--- config.mk ---
export PLATFORM = ihp-sg13g2
export DESIGN_NAME = collatz_sched
export DESIGN_NICKNAME = d
export VERILOG_FILES = /design/src/rtl/collatz_sched.sv
export SDC_FILE = /design/constraint.sdc
export NUM_CORES = 1
export LEC_CHECK = 0
export BUFFER_PORTS_ARGS = -buffer_cell sg13g2_buf_2
export CAP_MARGIN = 25
export CORE_MARGIN = 35
export CORE_UTILIZATION = 40
export CTS_CLUSTER_SIZE = 7
export DETAILED_ROUTE_END_ITERATION = 7
export SYNTH_ARGS = -nofsm -noshare
export SYNTH_HDL_FRONTEND = slang
export SYNTH_SLANG_ARGS = --single-unit
--- constraint.sdc ---
create_clock -name clk -period 3.08 [get_ports clk]
set_clock_uncertainty 0.1 [all_clocks]
set_input_delay 0 -clock clk [delete_from_list [all_inputs] [get_ports clk]]
set_output_delay 0 -clock clk [all_outputs]
set_load 0.01 [all_outputs]
--- src/rtl/collatz_sched.sv ---
// Round-robin scheduler that accepts one of four requesters and runs its
// Collatz sequence, reporting step count, peak iterate and error status.
module collatz_sched #(
  parameter int WIDTH = 16,
  parameter int N     = 4
) (
  input  logic               clk,
  input  logic               reset,
  input  logic [N-1:0]       req,
  input  logic [N*WIDTH-1:0] start_val,
  output logic [N-1:0]       gnt,
  output logic               busy,
  output logic               done,
  output logic [1:0]         done_id,
  output logic [7:0]         steps,
  output logic [WIDTH-1:0]   peak,
  output logic               err
);

  localparam logic [0:0] IDLE = 1'b0;
  localparam logic [0:0] RUN  = 1'b1;

  logic [0:0]       state_q, state_d;
  logic [WIDTH-1:0] x_q, x_d;
  logic [7:0]       run_steps_q, run_steps_d;
  logic [WIDTH-1:0] run_peak_q, run_peak_d;
  logic [1:0]       id_q, id_d;
  logic [1:0]       last_q, last_d;
  logic [N-1:0]     gnt_q, gnt_d;
  logic             done_q, done_d;
  logic [1:0]       done_id_q, done_id_d;
  logic [7:0]       steps_q, steps_d;
  logic [WIDTH-1:0] peak_q, peak_d;
  logic             err_q, err_d;

  logic             found;
  logic [1:0]       sel;
  logic [1:0]       cand;
  logic [WIDTH+1:0] triple;
  logic [WIDTH-1:0] x_next;
  logic             advance;
  logic             finish;
  logic             finish_err;

  // 3x+1 needs two extra bits so overflow past WIDTH is visible
  assign triple = ({2'b00, x_q} << 1) + {2'b00, x_q} + {{(WIDTH+1){1'b0}}, 1'b1};

  always_comb begin
    found = 1'b0;
    sel   = last_q;
    cand  = last_q;
    for (int k = 1; k <= N; k++) begin
      cand = last_q + 2'(k);
      if (!found && req[cand]) begin
        found = 1'b1;
        sel   = cand;
      end
    end
  end

  always_comb begin
    state_d     = state_q;
    x_d         = x_q;
    run_steps_d = run_steps_q;
    run_peak_d  = run_peak_q;
    id_d        = id_q;
    last_d      = last_q;
    gnt_d       = '0;
    done_d      = 1'b0;
    done_id_d   = done_id_q;
    steps_d     = steps_q;
    peak_d      = peak_q;
    err_d       = err_q;
    x_next      = x_q;
    advance     = 1'b0;
    finish      = 1'b0;
    finish_err  = 1'b0;

    if (state_q == IDLE) begin
      if (found) begin
        state_d     = RUN;
        x_d         = start_val[int'(sel)*WIDTH +: WIDTH];
        run_peak_d  = start_val[int'(sel)*WIDTH +: WIDTH];
        run_steps_d = 8'd0;
        id_d        = sel;
        last_d      = sel;
        gnt_d       = N'(1) << sel;
      end
    end else begin
      // x==1 is success; a zero start or an exhausted step budget is an error
      if (x_q == WIDTH'(1)) begin
        finish = 1'b1;
      end else if (x_q == '0 || run_steps_q == 8'd255) begin
        finish     = 1'b1;
        finish_err = 1'b1;
      end else if (!x_q[0]) begin
        x_next  = x_q >> 1;
        advance = 1'b1;
      end else if (|triple[WIDTH+1:WIDTH]) begin
        finish     = 1'b1;
        finish_err = 1'b1;
      end else begin
        x_next  = triple[WIDTH-1:0];
        advance = 1'b1;
      end

      if (advance) begin
        x_d         = x_next;
        run_steps_d = run_steps_q + 8'd1;
        if (x_next > run_peak_q) run_peak_d = x_next;
      end

      if (finish) begin
        state_d   = IDLE;
        done_d    = 1'b1;
        done_id_d = id_q;
        steps_d   = run_steps_q;
        peak_d    = run_peak_q;
        err_d     = finish_err;
      end
    end
  end

  always_ff @(posedge clk) begin
    if (reset) begin
      state_q     <= IDLE;
      x_q         <= '0;
      run_steps_q <= '0;
      run_peak_q  <= '0;
      id_q        <= '0;
      last_q      <= 2'd3;
      gnt_q       <= '0;
      done_q      <= 1'b0;
      done_id_q   <= '0;
      steps_q     <= '0;
      peak_q      <= '0;
      err_q       <= 1'b0;
    end else begin
      state_q     <= state_d;
      x_q         <= x_d;
      run_steps_q <= run_steps_d;
      run_peak_q  <= run_peak_d;
      id_q        <= id_d;
      last_q      <= last_d;
      gnt_q       <= gnt_d;
      done_q      <= done_d;
      done_id_q   <= done_id_d;
      steps_q     <= steps_d;
      peak_q      <= peak_d;
      err_q       <= err_d;
    end
  end

  assign gnt     = gnt_q;
  assign busy    = (state_q == RUN);
  assign done    = done_q;
  assign done_id = done_id_q;
  assign steps   = steps_q;
  assign peak    = peak_q;
  assign err     = err_q;

endmodule

Word level (Yosys, flattened, before mapping)
Index checks and enable logic that the tools add are counted.
Widths: inputs -> output; s select.
{ "totals": {"reg_bits": 77, "input_bits": 70, "out_inout_bits": 33, "wordCells": 92} }
{ "classes": {"add_sub_neg": 6, "magnitude_cmp": 5, "eq_ne": 4, "shifts": 2, "n_mux": 45, "bitwise": 2, "n_reduce_logical": 16} }
{ "ops": {"columns": ["operator", "count"], "rows": [
  ["$mux 16", 11],
  ["$shiftx 64x7->16", 1],
  ["$mux 8", 3],
  ["$mux 1", 23],
  ["$add 17x16->18", 1],
  ["$add 18x1->18 const B", 1],
  ["$eq 16x1->1 const B", 1],
  ["$gt 16x16->1", 1],
  ["$logic_not 16->1", 1],
  ["$lt 2x3->1 const B", 4],
  ["$add 8x1->8 const B", 1],
  ["$bmux 1 s2", 4],
  ["$eq 8x8->1 const B", 1],
  ["$mux 2", 4],
  ["$reduce_and 2->1", 3],
  ["$add 2x2->2 const B", 2],
  ["$ne 2x1->1 const B", 2],
  ["$reduce_or 2->1", 2],
  ["$shl 1x2->4 const A", 1],
  ["$logic_and 1x1->1", 3],
  ["$logic_not 1->1", 3],
  ["$reduce_and 3->1", 1],
  ["$reduce_or 3->1", 1],
  ["$add 2x1->2 const B", 1],
  ["other kinds (3)", 4]
]} }

Longest topological paths before layout
Gate-level depths: netlist of run 1.
{ "logic_depth": {"word_depth": 16, "depth_mapped": 18, "ltp_nobuf": 12} }

Worst setup path before layout of run 1
OpenSTA, ideal clock, no wires.
{ "synth_path": {"path_kind": "register to register", "from": "register x_q[4]", "to": "register run_peak_q[0]", "setup_ns": 0.138, "arrival_ns": 2.023, "required_time_ns": 2.842, "slack_ns": 0.819, "stages_incl_launch_ff": 18, "n_path_buf": 5, "period_less_slack_ns": 2.261, "path_cell_list": "dfrbpq_1 > buf_8 > or2_1 > buf_4 > a21oi_2 > or4_1 > buf_4 > a21oi_2 > nor2_2 > a221oi_1 > xnor2_1 > and4_1 > a22oi_1 > o21ai_1 > nand3_1 > buf_4 > buf_8 > a221oi_1"} }
{ "synth_between": {"elab_chain_cells": 11, "elab_cells_between_ends": 23, "cone_classes": "add/sub (2); order compare (1); eq/ne (3); mux (13); reduce/logical (4)"} }
{ "synth_lines": {"columns": ["element", "line_no", "rtl"], "rows": [
  ["start: declaration", "24", "logic [WIDTH-1:0] x_q, x_d;"],
  ["start signal: assignment", "127", "x_q <= '0;"],
  ["start signal: assignment", "140", "x_q <= x_d;"],
  ["$add 17x16->18", "46", "assign triple = ({2'b00, x_q} << 1) + {2'b00, x_q} + {{(WIDTH+1){1'b0}}, 1'b1};"],
  ["$add 18x1->18", "46", null],
  ["$reduce_or 2->1", "99", "end else if (|triple[WIDTH+1:WIDTH]) begin"],
  ["$mux 16", "99", null],
  ["$mux 16", "96", "end else if (!x_q[0]) begin"],
  ["$mux 16", "93", "end else if (x_q == '0 || run_steps_q == 8'd255) begin"],
  ["$mux 16", "91", "if (x_q == WIDTH'(1)) begin"],
  ["$mux 16", "79", "if (state_q == IDLE) begin"],
  ["$gt 16x16->1 / $mux 16 (equally long branches)", "110", "if (x_next > run_peak_q) run_peak_d = x_next;"],
  ["$ne 2x1->1 (no line) / $mux 16 (equally long branches)", null, null],
  ["$reduce_and 3->1 (no line) / $mux 16 (equally long branches)", null, null],
  ["end signal: assignment", "142", "run_peak_q <= run_peak_d;"],
  ["end: declaration", "26", "logic [WIDTH-1:0] run_peak_q, run_peak_d;"]
]} }
Parallel ways exist; a longest one is shown, timed or not. The select of a mux whose other input is x is not followed.
A chain may end at the register's enable or synchronous reset.

Final worst setup path of run 1
{ "layout_path": {"from": "register x_q[5]", "to": "register run_peak_q[2]"} }
The elaborated chain is that of the path after synthesis.

==> run_results.csv, run 1 <==
group,metric,value,unit
status,outcome,"finished, violations left",
status,violations,"max-fanout violations",
sta,max_freq,353,MHz
sta,slew_violations,0,
setup_path,critical_path_peak_fanout,8,
min_path,holdCritPathClass,"primary input to flop",
clock_network,max_root_sink_buffers,2,
synthesis,ys.warnings.count,1,
die,core,0.0270,sq mm
clock_network,numCtsBuffers,17,
place,buffer_ports.inserted,102,
die,die_width,236,um
pwr,power.share.combinational,0.328,
die,floorplan.rows,43,
place,detailed_place_hpwl,24600,um
pwr,power_total,4.12,mW
pwr,power_report.internal_total,2.86,mW
synthesis,synthesis.area_per_instance,13.9,sq um
pwr,p_sw,1.26,mW
sta,rsz_0062_raised_after_global_routing,"no",
setup_path,timing.critical_path.arrival,2.91,ns
route,remaining_drc_errors,0,
die,design.die.area,0.0559,sq mm
synthesis,synth_seq_area_share,0.340,
die,die_y,236,um
grt,overflow,0,
route,vias,6239,
sta,post-route-min-period,2.84,ns
grt,first_global_vias,6320,
synthesis,postSynthCellCount,795,
pwr,power.clock.fraction,0.271,
setup_path,ff2ff_setup_slack,0.24,ns
sta,slew_headroom,0.799,
synthesis,synthFlopType,"dfrbpq_1",
setup_path,cp.required,3.16,ns
synthesis,post_synth_num_cell_types,37,
pwr,vdd.ir_drop.worst,11.2,mV
finish,post_route_cells_drive_above_1_share,0.134,
route,wl,29400,um
flow_run,timing.max_cap.violations,0,
route,drt.antenna.violating_nets,0,
pwr,seqPwrFrac,0.401,
finish,finish.net_count,1059,
clock_network,cts_num_sinks,77,
finish,fillerInstances,1677,
grt,grt_start_max_net_pins,17,
setup_path,timing_worst_setup_path_type,"flop to flop",
pwr,power_leakage,916,nW
pwr,cellPowerDensity,314,mW/mm^2
clock_network,h_tree_levels,4,
setup_path,setup.worst_path.end_class,"flop",
setup_path,rr_worst_depth,13,
die,num_io_pins,103,
sta,setup-tns-final,0,ns
die,nWellTaps,0,
setup_path,timing.critical_path.cells,"buf_1, a21oi_1, or4_1, a21o_1, a221oi_1, nor2_1, xnor2_1, nand4_1, nor4_1, a21oi_1, nand3_1, buf_1, mux2_1",
place,finalWeightedCongestion,0.617,
clock_network,clock_latency,0.31,ns
pwr,netSwitchingFraction,0.306,
setup_path,worstSetupStartpointType,"flop",
sta,layout_worst_path_cycle_share,0.921,
grt,grt_antenna_before_repair,0,
route,drt-pass1-iter-count,5,
synthesis,mappedNetlistArea,0.0111,sq mm
setup_path,crit_path_max_incr_delay,0.33,ns
clock_network,cts_tree,"built",
setup_path,timing.critical_path.slowest_stage_cell,"or4_1",
finish,areaGrowthSynthToFinish,18.3,%
sta,fanout_violations,1,
sta,whs,0.0834,ns
synthesis,ys_ff_latch,77,
sta,max_slew.worst_pin.slew,0.505,ns
sta,final-hold-violation-count,0,
clock_network,worst_setup_hold_path_clk_slew,0.03,ns
route,wire_per_inst,29.7,um
min_path,whs_path_depth,4,
route,vias_per_cell,6.30,
grt,total_routing_resource_utilization_after_global_routing,0.0702,
clock_network,root_buffer,"buf_8",
sta,final-setup-viol-count,0,
grt,grt_first_pass_wirelength,44500,um
route,detailedRoute.firstIterationViolations,375,
finish,antenna_cells_inserted,0,
die,initial_utilization,0.411,
worst max-delay path, delay by kind of cell, from the launching register on:
family / cells / cell delay (ns)
buffers and inverters: 2 / 0.40
DFF: 1 / 0.25
AOI/OAI and AO/OA: 4 / 0.70
xor gates and xnor gates: 1 / 0.12
muxes: 1 / 0.20
and+or+nand+nor: 5 / 0.96
sequential cells by signal, indices dropped and copies added (netlist names):
name         cells
steps            8
id_q             2
gnt              4
peak            16
run_steps_q      8
x_q             16
last_q           2
done_id          2
busy             1
run_peak_q      16
err              1
done             1
area by class of cell:
cell class              count  area (sq um)  area share
multi-input cells         593          6280       0.478
clock inverters             3          16.3     0.00124
flip-flops and latches     77          3770       0.287
repair buffers            185          1540       0.117
inverters                  38           209      0.0159
clock buffers              17           749      0.0571
tie cells                  77           559      0.0426
layer usage:
layer | track usage | wire length (um) | vias to the layer above
Metal4 | 0.000468 | 1370 | 10
Metal2 | 0.157 | 13200 | 2805
Metal1 | - | - | 3201
Metal5 | 0 | 62 | -
Metal3 | 0.126 | 14800 | 223
cells in the final DEF (no fill, tap or decap), types with 18 or more instances in the layout:
master    instances
inv_1            40
o21ai_1          53
nand2_1          93
a22oi_1          21
nor3_1           26
a221oi_1         46
or2_1            18
xnor2_1          18
buf_1            80
dfrbpq_1         77
buf_2           104
nor2_1           84
a21oi_1          77
and2_1           18
tiehi            77
synthesized netlist by cell type, types with 14 or more instances:
cell / instances / area (sq um)
a22oi_1: 21 / 228
and2_1: 18 / 163
nand2_1: 93 / 675
nor2_1: 84 / 610
nand3_1: 16 / 145
nor2b_1: 16 / 145
a21oi_1: 77 / 699
a221oi_1: 46 / 668
dfrbpq_1: 77 / 3770
buf_2: 22 / 200
buf_1: 48 / 348
nor3_1: 26 / 236
xnor2_1: 18 / 261
o21ai_1: 53 / 481
mux4_1: 16 / 610
nor4_1: 14 / 152
inv_1: 37 / 201
or2_1: 18 / 163
power groups by stage:
stage               clock (mW)  combinational, mW  sequential [mW]
floorplan                    0               1.09             1.59
global placement             0               1.32             1.66
detailed placement           0               1.31             1.66
CTS                       1.14               1.32             1.65
global route              1.18               1.48             1.67
finish                    1.12               1.35             1.65
final timing paths:
| kind | from | end |
|---|---|---|
| setup reg to reg | x_q[5] | run_peak_q[2] |
| setup / recovery | x_q[5] | run_peak_q[2] |
| hold reg to reg | err | err |
| hold / removal | start_val[63] | run_peak_q[15] |
kinds of logic (layout without fill, tap and decap cells):
logic type / count (synthesis) / after routing / share of synthesized area
other cells: 1 / 77 / 0.000655
compound gates: 211 / 211 / 0.204
buf+inv: 124 / 243 / 0.0941
mux: 26 / 26 / 0.0714
simple gates: 336 / 336 / 0.264
xor+xnor: 20 / 20 / 0.0262
flops: 77 / 77 / 0.340
through the flow:
stage,worst slack [ns],utilization,cells,cell area [sq um]
detailed placement,0.241,0.457,969,12300
floorplan,0.819,-,871,11600
global placement,0.311,0.457,969,12300
global route,0.0227,0.486,990,13100
finish,0.245,0.486,990,13100
CTS,0.223,0.486,990,13100
what timing repair did:
item | 4_1_cts | 5_1_grt
hold endpoints to repair | 13 | 0
resized for setup | 0 | 1
hold buffers | 1 | 0
setup endpoints to repair | 0 | 9
setup buffers | 0 | 0
Power figures use the tool's default switching activity.
==> inputs of run 2 (changes only) <==
--- a/config.mk
+++ b/config.mk
@@ -11,6 +11,7 @@
 export CORE_UTILIZATION = 40
 export CTS_CLUSTER_SIZE = 7
 export DETAILED_ROUTE_END_ITERATION = 7
+export PLACE_DENSITY = 0.57
 export SYNTH_ARGS = -nofsm -noshare
 export SYNTH_HDL_FRONTEND = slang
 export SYNTH_SLANG_ARGS = --single-unit
==> run 2 against run 1 <==
Net effect:
- the flow still finishes with violations (max-fanout violations)
- clock-buffer cell count unchanged
- final cell count rose by 0.51%
- first-iteration DRC count is 9.1% lower
- total power is 0.48% higher
- combinational power about the same
- wire length up 4.3%
- die area stayed put
- critical path type unchanged
==> run_results.csv, run 2 (synthesized netlist as in run 1, its figures left out) <==
group,metric,value,unit
setup_path,setup.worst_path.end_class,"flop",
clock_network,max_root_sink_buffers,2,
finish,instances_no_fill,995,
setup_path,cp.required,3.13,ns
route,wl,30700,um
setup_path,timing.critical_path.arrival,2.90,ns
setup_path,crit-reg2reg-capture,"run_peak_q[0]",
setup_path,cp_num_buf_inv,3,
finish,finish.net_count,1064,
route,vias_per_cell,6.40,
pwr,power_total,4.14,mW
place,buffer_ports.inserted,102,
pwr,power.clock.fraction,0.268,
clock_network,worst_setup_hold_path_clk_slew,0.03,ns
die,core,0.0270,sq mm
pwr,power_leakage,920,nW
sta,fanout_violations,1,
die,die_width,236,um
setup_path,worstSetupStartpointType,"flop",
sta,final-hold-violation-count,0,
route,vias,6367,
grt,total_routing_resource_utilization_after_global_routing,0.0731,
finish,areaGrowthSynthToFinish,18.7,%
place,detailed_place_hpwl,25500,um
sta,post-route-min-period,2.85,ns
clock_network,h_tree_levels,4,
pwr,cellPowerDensity,315,mW/mm^2
finish,mostFrequentLayoutCells,"buf_2, nand2_1, nor2_1",
pwr,power_report.internal_total,2.87,mW
clock_network,cts_tree,"built",
die,initial_utilization,0.411,
clock_network,root_buffer,"buf_8",
die,design.die.area,0.0559,sq mm
grt,overflow,0,
route,wl_metal4,1160,um
route,remaining_drc_errors,0,
clock_network,cts_num_sinks,77,
finish,antenna_cells_inserted,0,
sta,layout_worst_path_cycle_share,0.925,
die,num_io_pins,103,
place,placed_cells_incl_taps,970,
pwr,power.share.combinational,0.334,
setup_path,rr_worst_depth,15,
pwr,netSwitchingFraction,0.307,
setup_path,ff2ff_setup_slack,0.23,ns
finish,layout_commonest_cell,"buf_2",
grt,grt_start_max_net_pins,17,
die,nWellTaps,0,
pwr,vdd.ir_drop.worst,4.77,mV
grt,grt_first_pass_wirelength,45500,um
setup_path,worst_path_most_repeated_cell,"buf_1",
sta,slew_violations,0,
finish,fillerInstances,1655,
setup_path,critical_path_peak_fanout,8,
route,drt.antenna.violating_nets,0,
die,die_y,236,um
min_path,whs_endpoint,"last_q[1]",
place,instance_area_after_placement,0.0123,sq mm
finish,post_route_cells_drive_above_1_share,0.138,
route,wl_metal2,14100,um
min_path,holdCritPathClass,"primary input to flop",
place,finalWeightedCongestion,0.611,
sta,max_slew.worst_pin.slew,0.487,ns
route,detailedRoute.firstIterationViolations,341,
setup_path,timing.rr.start,"run_steps_q[2]",
status,outcome,"finished, violations left",
route,highest_layer,"Metal5",
grt,grt_antenna_before_repair,0,
sta,setup-tns-final,0,ns
pwr,p_sw,1.27,mW
sta,final-setup-viol-count,0,
status,violations,"max-fanout violations",
finish,stdcell_area,0.0132,sq mm
min_path,whs_path_depth,5,
setup_path,crit_path_max_incr_delay,0.34,ns
setup_path,timing_worst_setup_path_type,"flop to flop",
die,floorplan.rows,43,
sta,slew_headroom,0.806,
setup_path,timing.critical_path.slowest_stage_cell,"nand4_1",
route,wire_per_inst,30.8,um
pwr,seqPwrFrac,0.398,
clock_network,clock_latency,0.30,ns
setup_path,path_delay_family,"simple AND/OR/NAND/NOR gates",
grt,first_global_vias,6479,
route,route.metal3.wl,15300,um
sta,max_freq,351,MHz
setup_path,timing.critical_path.cells,"nand4_1, o21ai_1, buf_1, buf_1, nor2_1, a21oi_1, nand4_1, nor2_1, a21oi_1, a22oi_1, a22oi_1, o21ai_1, nand3_1, buf_1, a221oi_1",
min_path,hold_start,"req[2]",
clock_network,numCtsBuffers,17,
flow_run,timing.max_cap.violations,0,
sta,rsz_0062_raised_after_global_routing,"no",
route,drt-pass1-iter-count,5,
## run 2: changes by cell type in the layout (fill, tap and decap cells not counted), sizes merged
cell	delta
buf	+5
## run 2: worst max-delay path by stage
stage / depth (start not counted) / startpoint / end
2_1_floorplan: 17 / x_q[4] / run_peak_q[0]
3_3_place_gp: 13 / run_steps_q[2] / run_peak_q[1]
3_5_place_dp: 13 / run_steps_q[2] / run_peak_q[1]
4_1_cts: 13 / run_steps_q[2] / run_peak_q[2]
5_1_grt: 14 / x_q[4] / run_peak_q[1]
6_report: 15 / run_steps_q[2] / run_peak_q[0]
## run 2: routing by layer
metal   track usage  up-vias
Metal5            0        -
Metal4      0.00133       10
Metal1            -     3216
Metal2        0.163     2955
Metal3        0.131      186
## run 2: power by group through the flow
stage          logic (mW)  clock network (mW)  registers (mW)
2_1_floorplan        1.09                   0            1.59
3_3_place_gp         1.34                   0            1.66
3_5_place_dp         1.34                   0            1.66
4_1_cts              1.34                1.14            1.65
5_1_grt              1.50                1.18            1.67
6_report             1.38                1.11            1.65
## run 2: metrics by stage
step | setup WS, ns | utilization | hold slack (ns)
final | 0.231 | 0.488 | 0.0454
after global routing | 0.00152 | 0.488 | 0.0545
after CTS | 0.211 | 0.486 | 0.0402
after detailed placement | 0.229 | 0.457 | 0.0743
after global placement | 0.263 | 0.457 | 0.0702
after floorplan | 0.819 | - | 0.0673
## run 2: cell type report
type,instances,area [sq um],area share
Inverter,38,209,0.0158
Multi-Input combinational cell,593,6280,0.477
Clock buffer,17,749,0.0569
Clock inverter,3,16.3,0.00124
Tie cell,77,559,0.0424
Sequential cell,77,3770,0.287
Timing Repair Buffer,190,1580,0.120
## run 2: repair_timing
item / in CTS / in global routing
setup endpoints to repair: 0 / 10
gates resized for setup: 0 / 1
hold endpoints to repair: 18 / 0
setup buffers: 0 / 4
hold buffers: 1 / 0
## run 2: tightest hold or removal path, cell delays in order
cell,delay (ns)
buf_2,0.06
o21ai_1,0.06
nor2_1,0.06
a21oi_1,0.11
o21ai_1,0.10
==> inputs of run 3 (changes only) <==
--- a/config.mk
+++ b/config.mk
@@ -12,6 +12,7 @@
 export CTS_CLUSTER_SIZE = 7
 export DETAILED_ROUTE_END_ITERATION = 7
 export PLACE_DENSITY = 0.57
+export REMOVE_ABC_BUFFERS = 1
 export SYNTH_ARGS = -nofsm -noshare
 export SYNTH_HDL_FRONTEND = slang
 export SYNTH_SLANG_ARGS = --single-unit
==> run 3 against run 2 <==
Net effect:
- the flow still finishes with violations (max-fanout violations)
- core utilization barely moved
- final cell count fell by 0.40%
- global-route usage fell by 0.43 points
- die area did not move
- via count fell by 1.5%
- register-to-register slack improved by 0.05 ns
==> run_results.csv, run 3 (synthesized netlist as in run 1, its figures left out) <==
group,metric,value,unit
setup_path,critical_path_peak_fanout,8,
clock_network,root_buffer,"buf_8",
setup_path,worst_path_most_repeated_cell,"and4_1",
sta,layout_worst_path_cycle_share,0.908,
setup_path,timing_worst_setup_path_type,"flop to flop",
finish,multiInputGateArea,0.00627,sq mm
grt,grt_start_max_net_pins,17,
finish,mostFrequentLayoutCells,"buf_2, nand2_1, nor2_1",
grt,total_routing_resource_utilization_after_global_routing,0.0688,
flow_run,timing.max_cap.violations,0,
route,vias_per_cell,6.33,
route,wl,28800,um
die,initial_utilization,0.411,
sta,setup-tns-final,0,ns
die,core,0.0270,sq mm
route,drt.antenna.violating_nets,0,
clock_network,h_tree_levels,4,
setup_path,timing.critical_path.slowest_stage_cell,"and4_1",
setup_path,timing.critical_path.cells,"and4_1, nand4_1, buf_1, and4_1, nor4_1, mux2_1, xnor2_1, and4_1, a22oi_1, o21ai_1, nand3_1, buf_2, a221oi_1",
pwr,vdd.ir_drop.worst,12.3,mV
sta,whs,0.0736,ns
min_path,holdCritPathClass,"primary input to flop",
route,drt-pass1-iter-count,4,
clock_network,worst_setup_hold_path_clk_slew,0.03,ns
finish,post_route_cells_drive_above_1_share,0.141,
finish,fillerInstances,1685,
grt,grt_antenna_before_repair,0,
place,buffer_ports.inserted,102,
sta,final-setup-viol-count,0,
finish,layout_commonest_cell,"buf_2",
grt,grt_first_pass_wirelength,43900,um
grt,first_global_vias,6307,
finish,antenna_cells_inserted,0,
sta,final-hold-violation-count,0,
finish,area.sequential,0.00377,sq mm
sta,max_slew.worst_pin.slew,0.695,ns
status,violations,"max-fanout violations",
route,wl_metal2,13700,um
finish,areaGrowthSynthToFinish,18.6,%
pwr,cellPowerDensity,313,mW/mm^2
route,remaining_drc_errors,0,
route,vias,6273,
clock_network,clock_latency,0.30,ns
clock_network,cts_num_sinks,77,
status,outcome,"finished, violations left",
setup_path,setup.worst_path.end_class,"flop",
die,design.die.area,0.0559,sq mm
setup_path,worstSetupStartpointType,"flop",
route,wire_per_inst,29.1,um
route,route.metal3.wl,14100,um
sta,slew_violations,0,
die,floorplan.rows,43,
route,detailedRoute.firstIterationViolations,372,
sta,rsz_0062_raised_after_global_routing,"no",
setup_path,cp.required,3.13,ns
sta,max_freq,357,MHz
sta,slew_headroom,0.723,
setup_path,crit_path_max_incr_delay,0.32,ns
finish,finish.net_count,1060,
place,detailed_place_hpwl,23900,um
pwr,power_leakage,918,nW
clock_network,numCtsBuffers,17,
sta,post-route-min-period,2.80,ns
die,die_width,236,um
die,num_io_pins,103,
clock_network,cts_tree,"built",
place,finalWeightedCongestion,0.571,
route,wl_metal4,1010,um
sta,fanout_violations,1,
clock_network,max_root_sink_buffers,2,
die,nWellTaps,0,
setup_path,timing.critical_path.arrival,2.85,ns
die,die_y,236,um
grt,overflow,0,
run 3: cell count changes in the layout (fill, tap and decap cells not counted):
cell / before / now
buf_8: 1 / 2
buf_4: 0 / 1
nor4_1: 13 / 14
buf_1: 81 / 73
nor4_2: 3 / 2
buf_2: 108 / 110
run 3: critical path, delay by kind of cell, from the launching register on:
kind	cells	cell delay, ns
DFF	1	0.24
AOI/OAI and AO/OA	3	0.35
muxes	1	0.20
xor gates and xnor gates	1	0.15
buffers and inverters	2	0.39
and+or+nand+nor	6	1.21
run 3: metal layers:
layer,up-vias,global-route usage,part of all wire
Metal1,3216,-,-
Metal5,-,0,0.00055
Metal4,2,0.000780,0.035
Metal2,2902,0.157,0.48
Metal3,153,0.120,0.49
run 3: power breakdown:
group / total [mW] / switching, mW / internal [mW]
Combinational: 1.36 / 0.798 / 0.561
Sequential: 1.64 / 0.107 / 1.53
Clock: 1.12 / 0.339 / 0.780
Total: 4.12 / 1.24 / 2.88
run 3: metrics by stage:
step	util	std cells	setup WS, ns	area, sq um	total power, mW
6_report	0.487	991	0.283	13200	4.12
5_1_grt	0.487	991	0.00347	13200	4.34
4_1_cts	0.486	988	0.198	13100	4.12
3_5_place_dp	0.457	967	0.255	12300	2.99
3_3_place_gp	0.457	967	0.263	12300	3.00
2_1_floorplan	-	785	0.301	10800	2.55
run 3: worst paths after layout:
check                  from             end  slack (ns)  depth (start not counted)
max          run_steps_q[2]  run_peak_q[14]        0.28                         13
min           start_val[54]          x_q[6]        0.07                          4
max reg2reg  run_steps_q[2]  run_peak_q[14]        0.28                         13
min reg2reg             err             err        0.18                          2
run 3: timing repair:
| action | CTS | global route |
|---|---|---|
| setup buffers | 0 | 3 |
| hold buffers | 1 | 0 |
| setup endpoints to repair | 0 | 11 |
| endpoints found under the hold margin | 17 | 0 |
| gates resized for setup | 0 | 0 |
run 3: layout make-up:
| cell class | count | area share |
|---|---|---|
| flip-flops and latches | 77 | 0.287 |
| inverters | 38 | 0.0159 |
| tie cells | 77 | 0.0425 |
| clock inverters | 3 | 0.00124 |
| clock buffers | 17 | 0.0570 |
| repair buffers | 186 | 0.120 |
| multi-input cells | 593 | 0.476 |
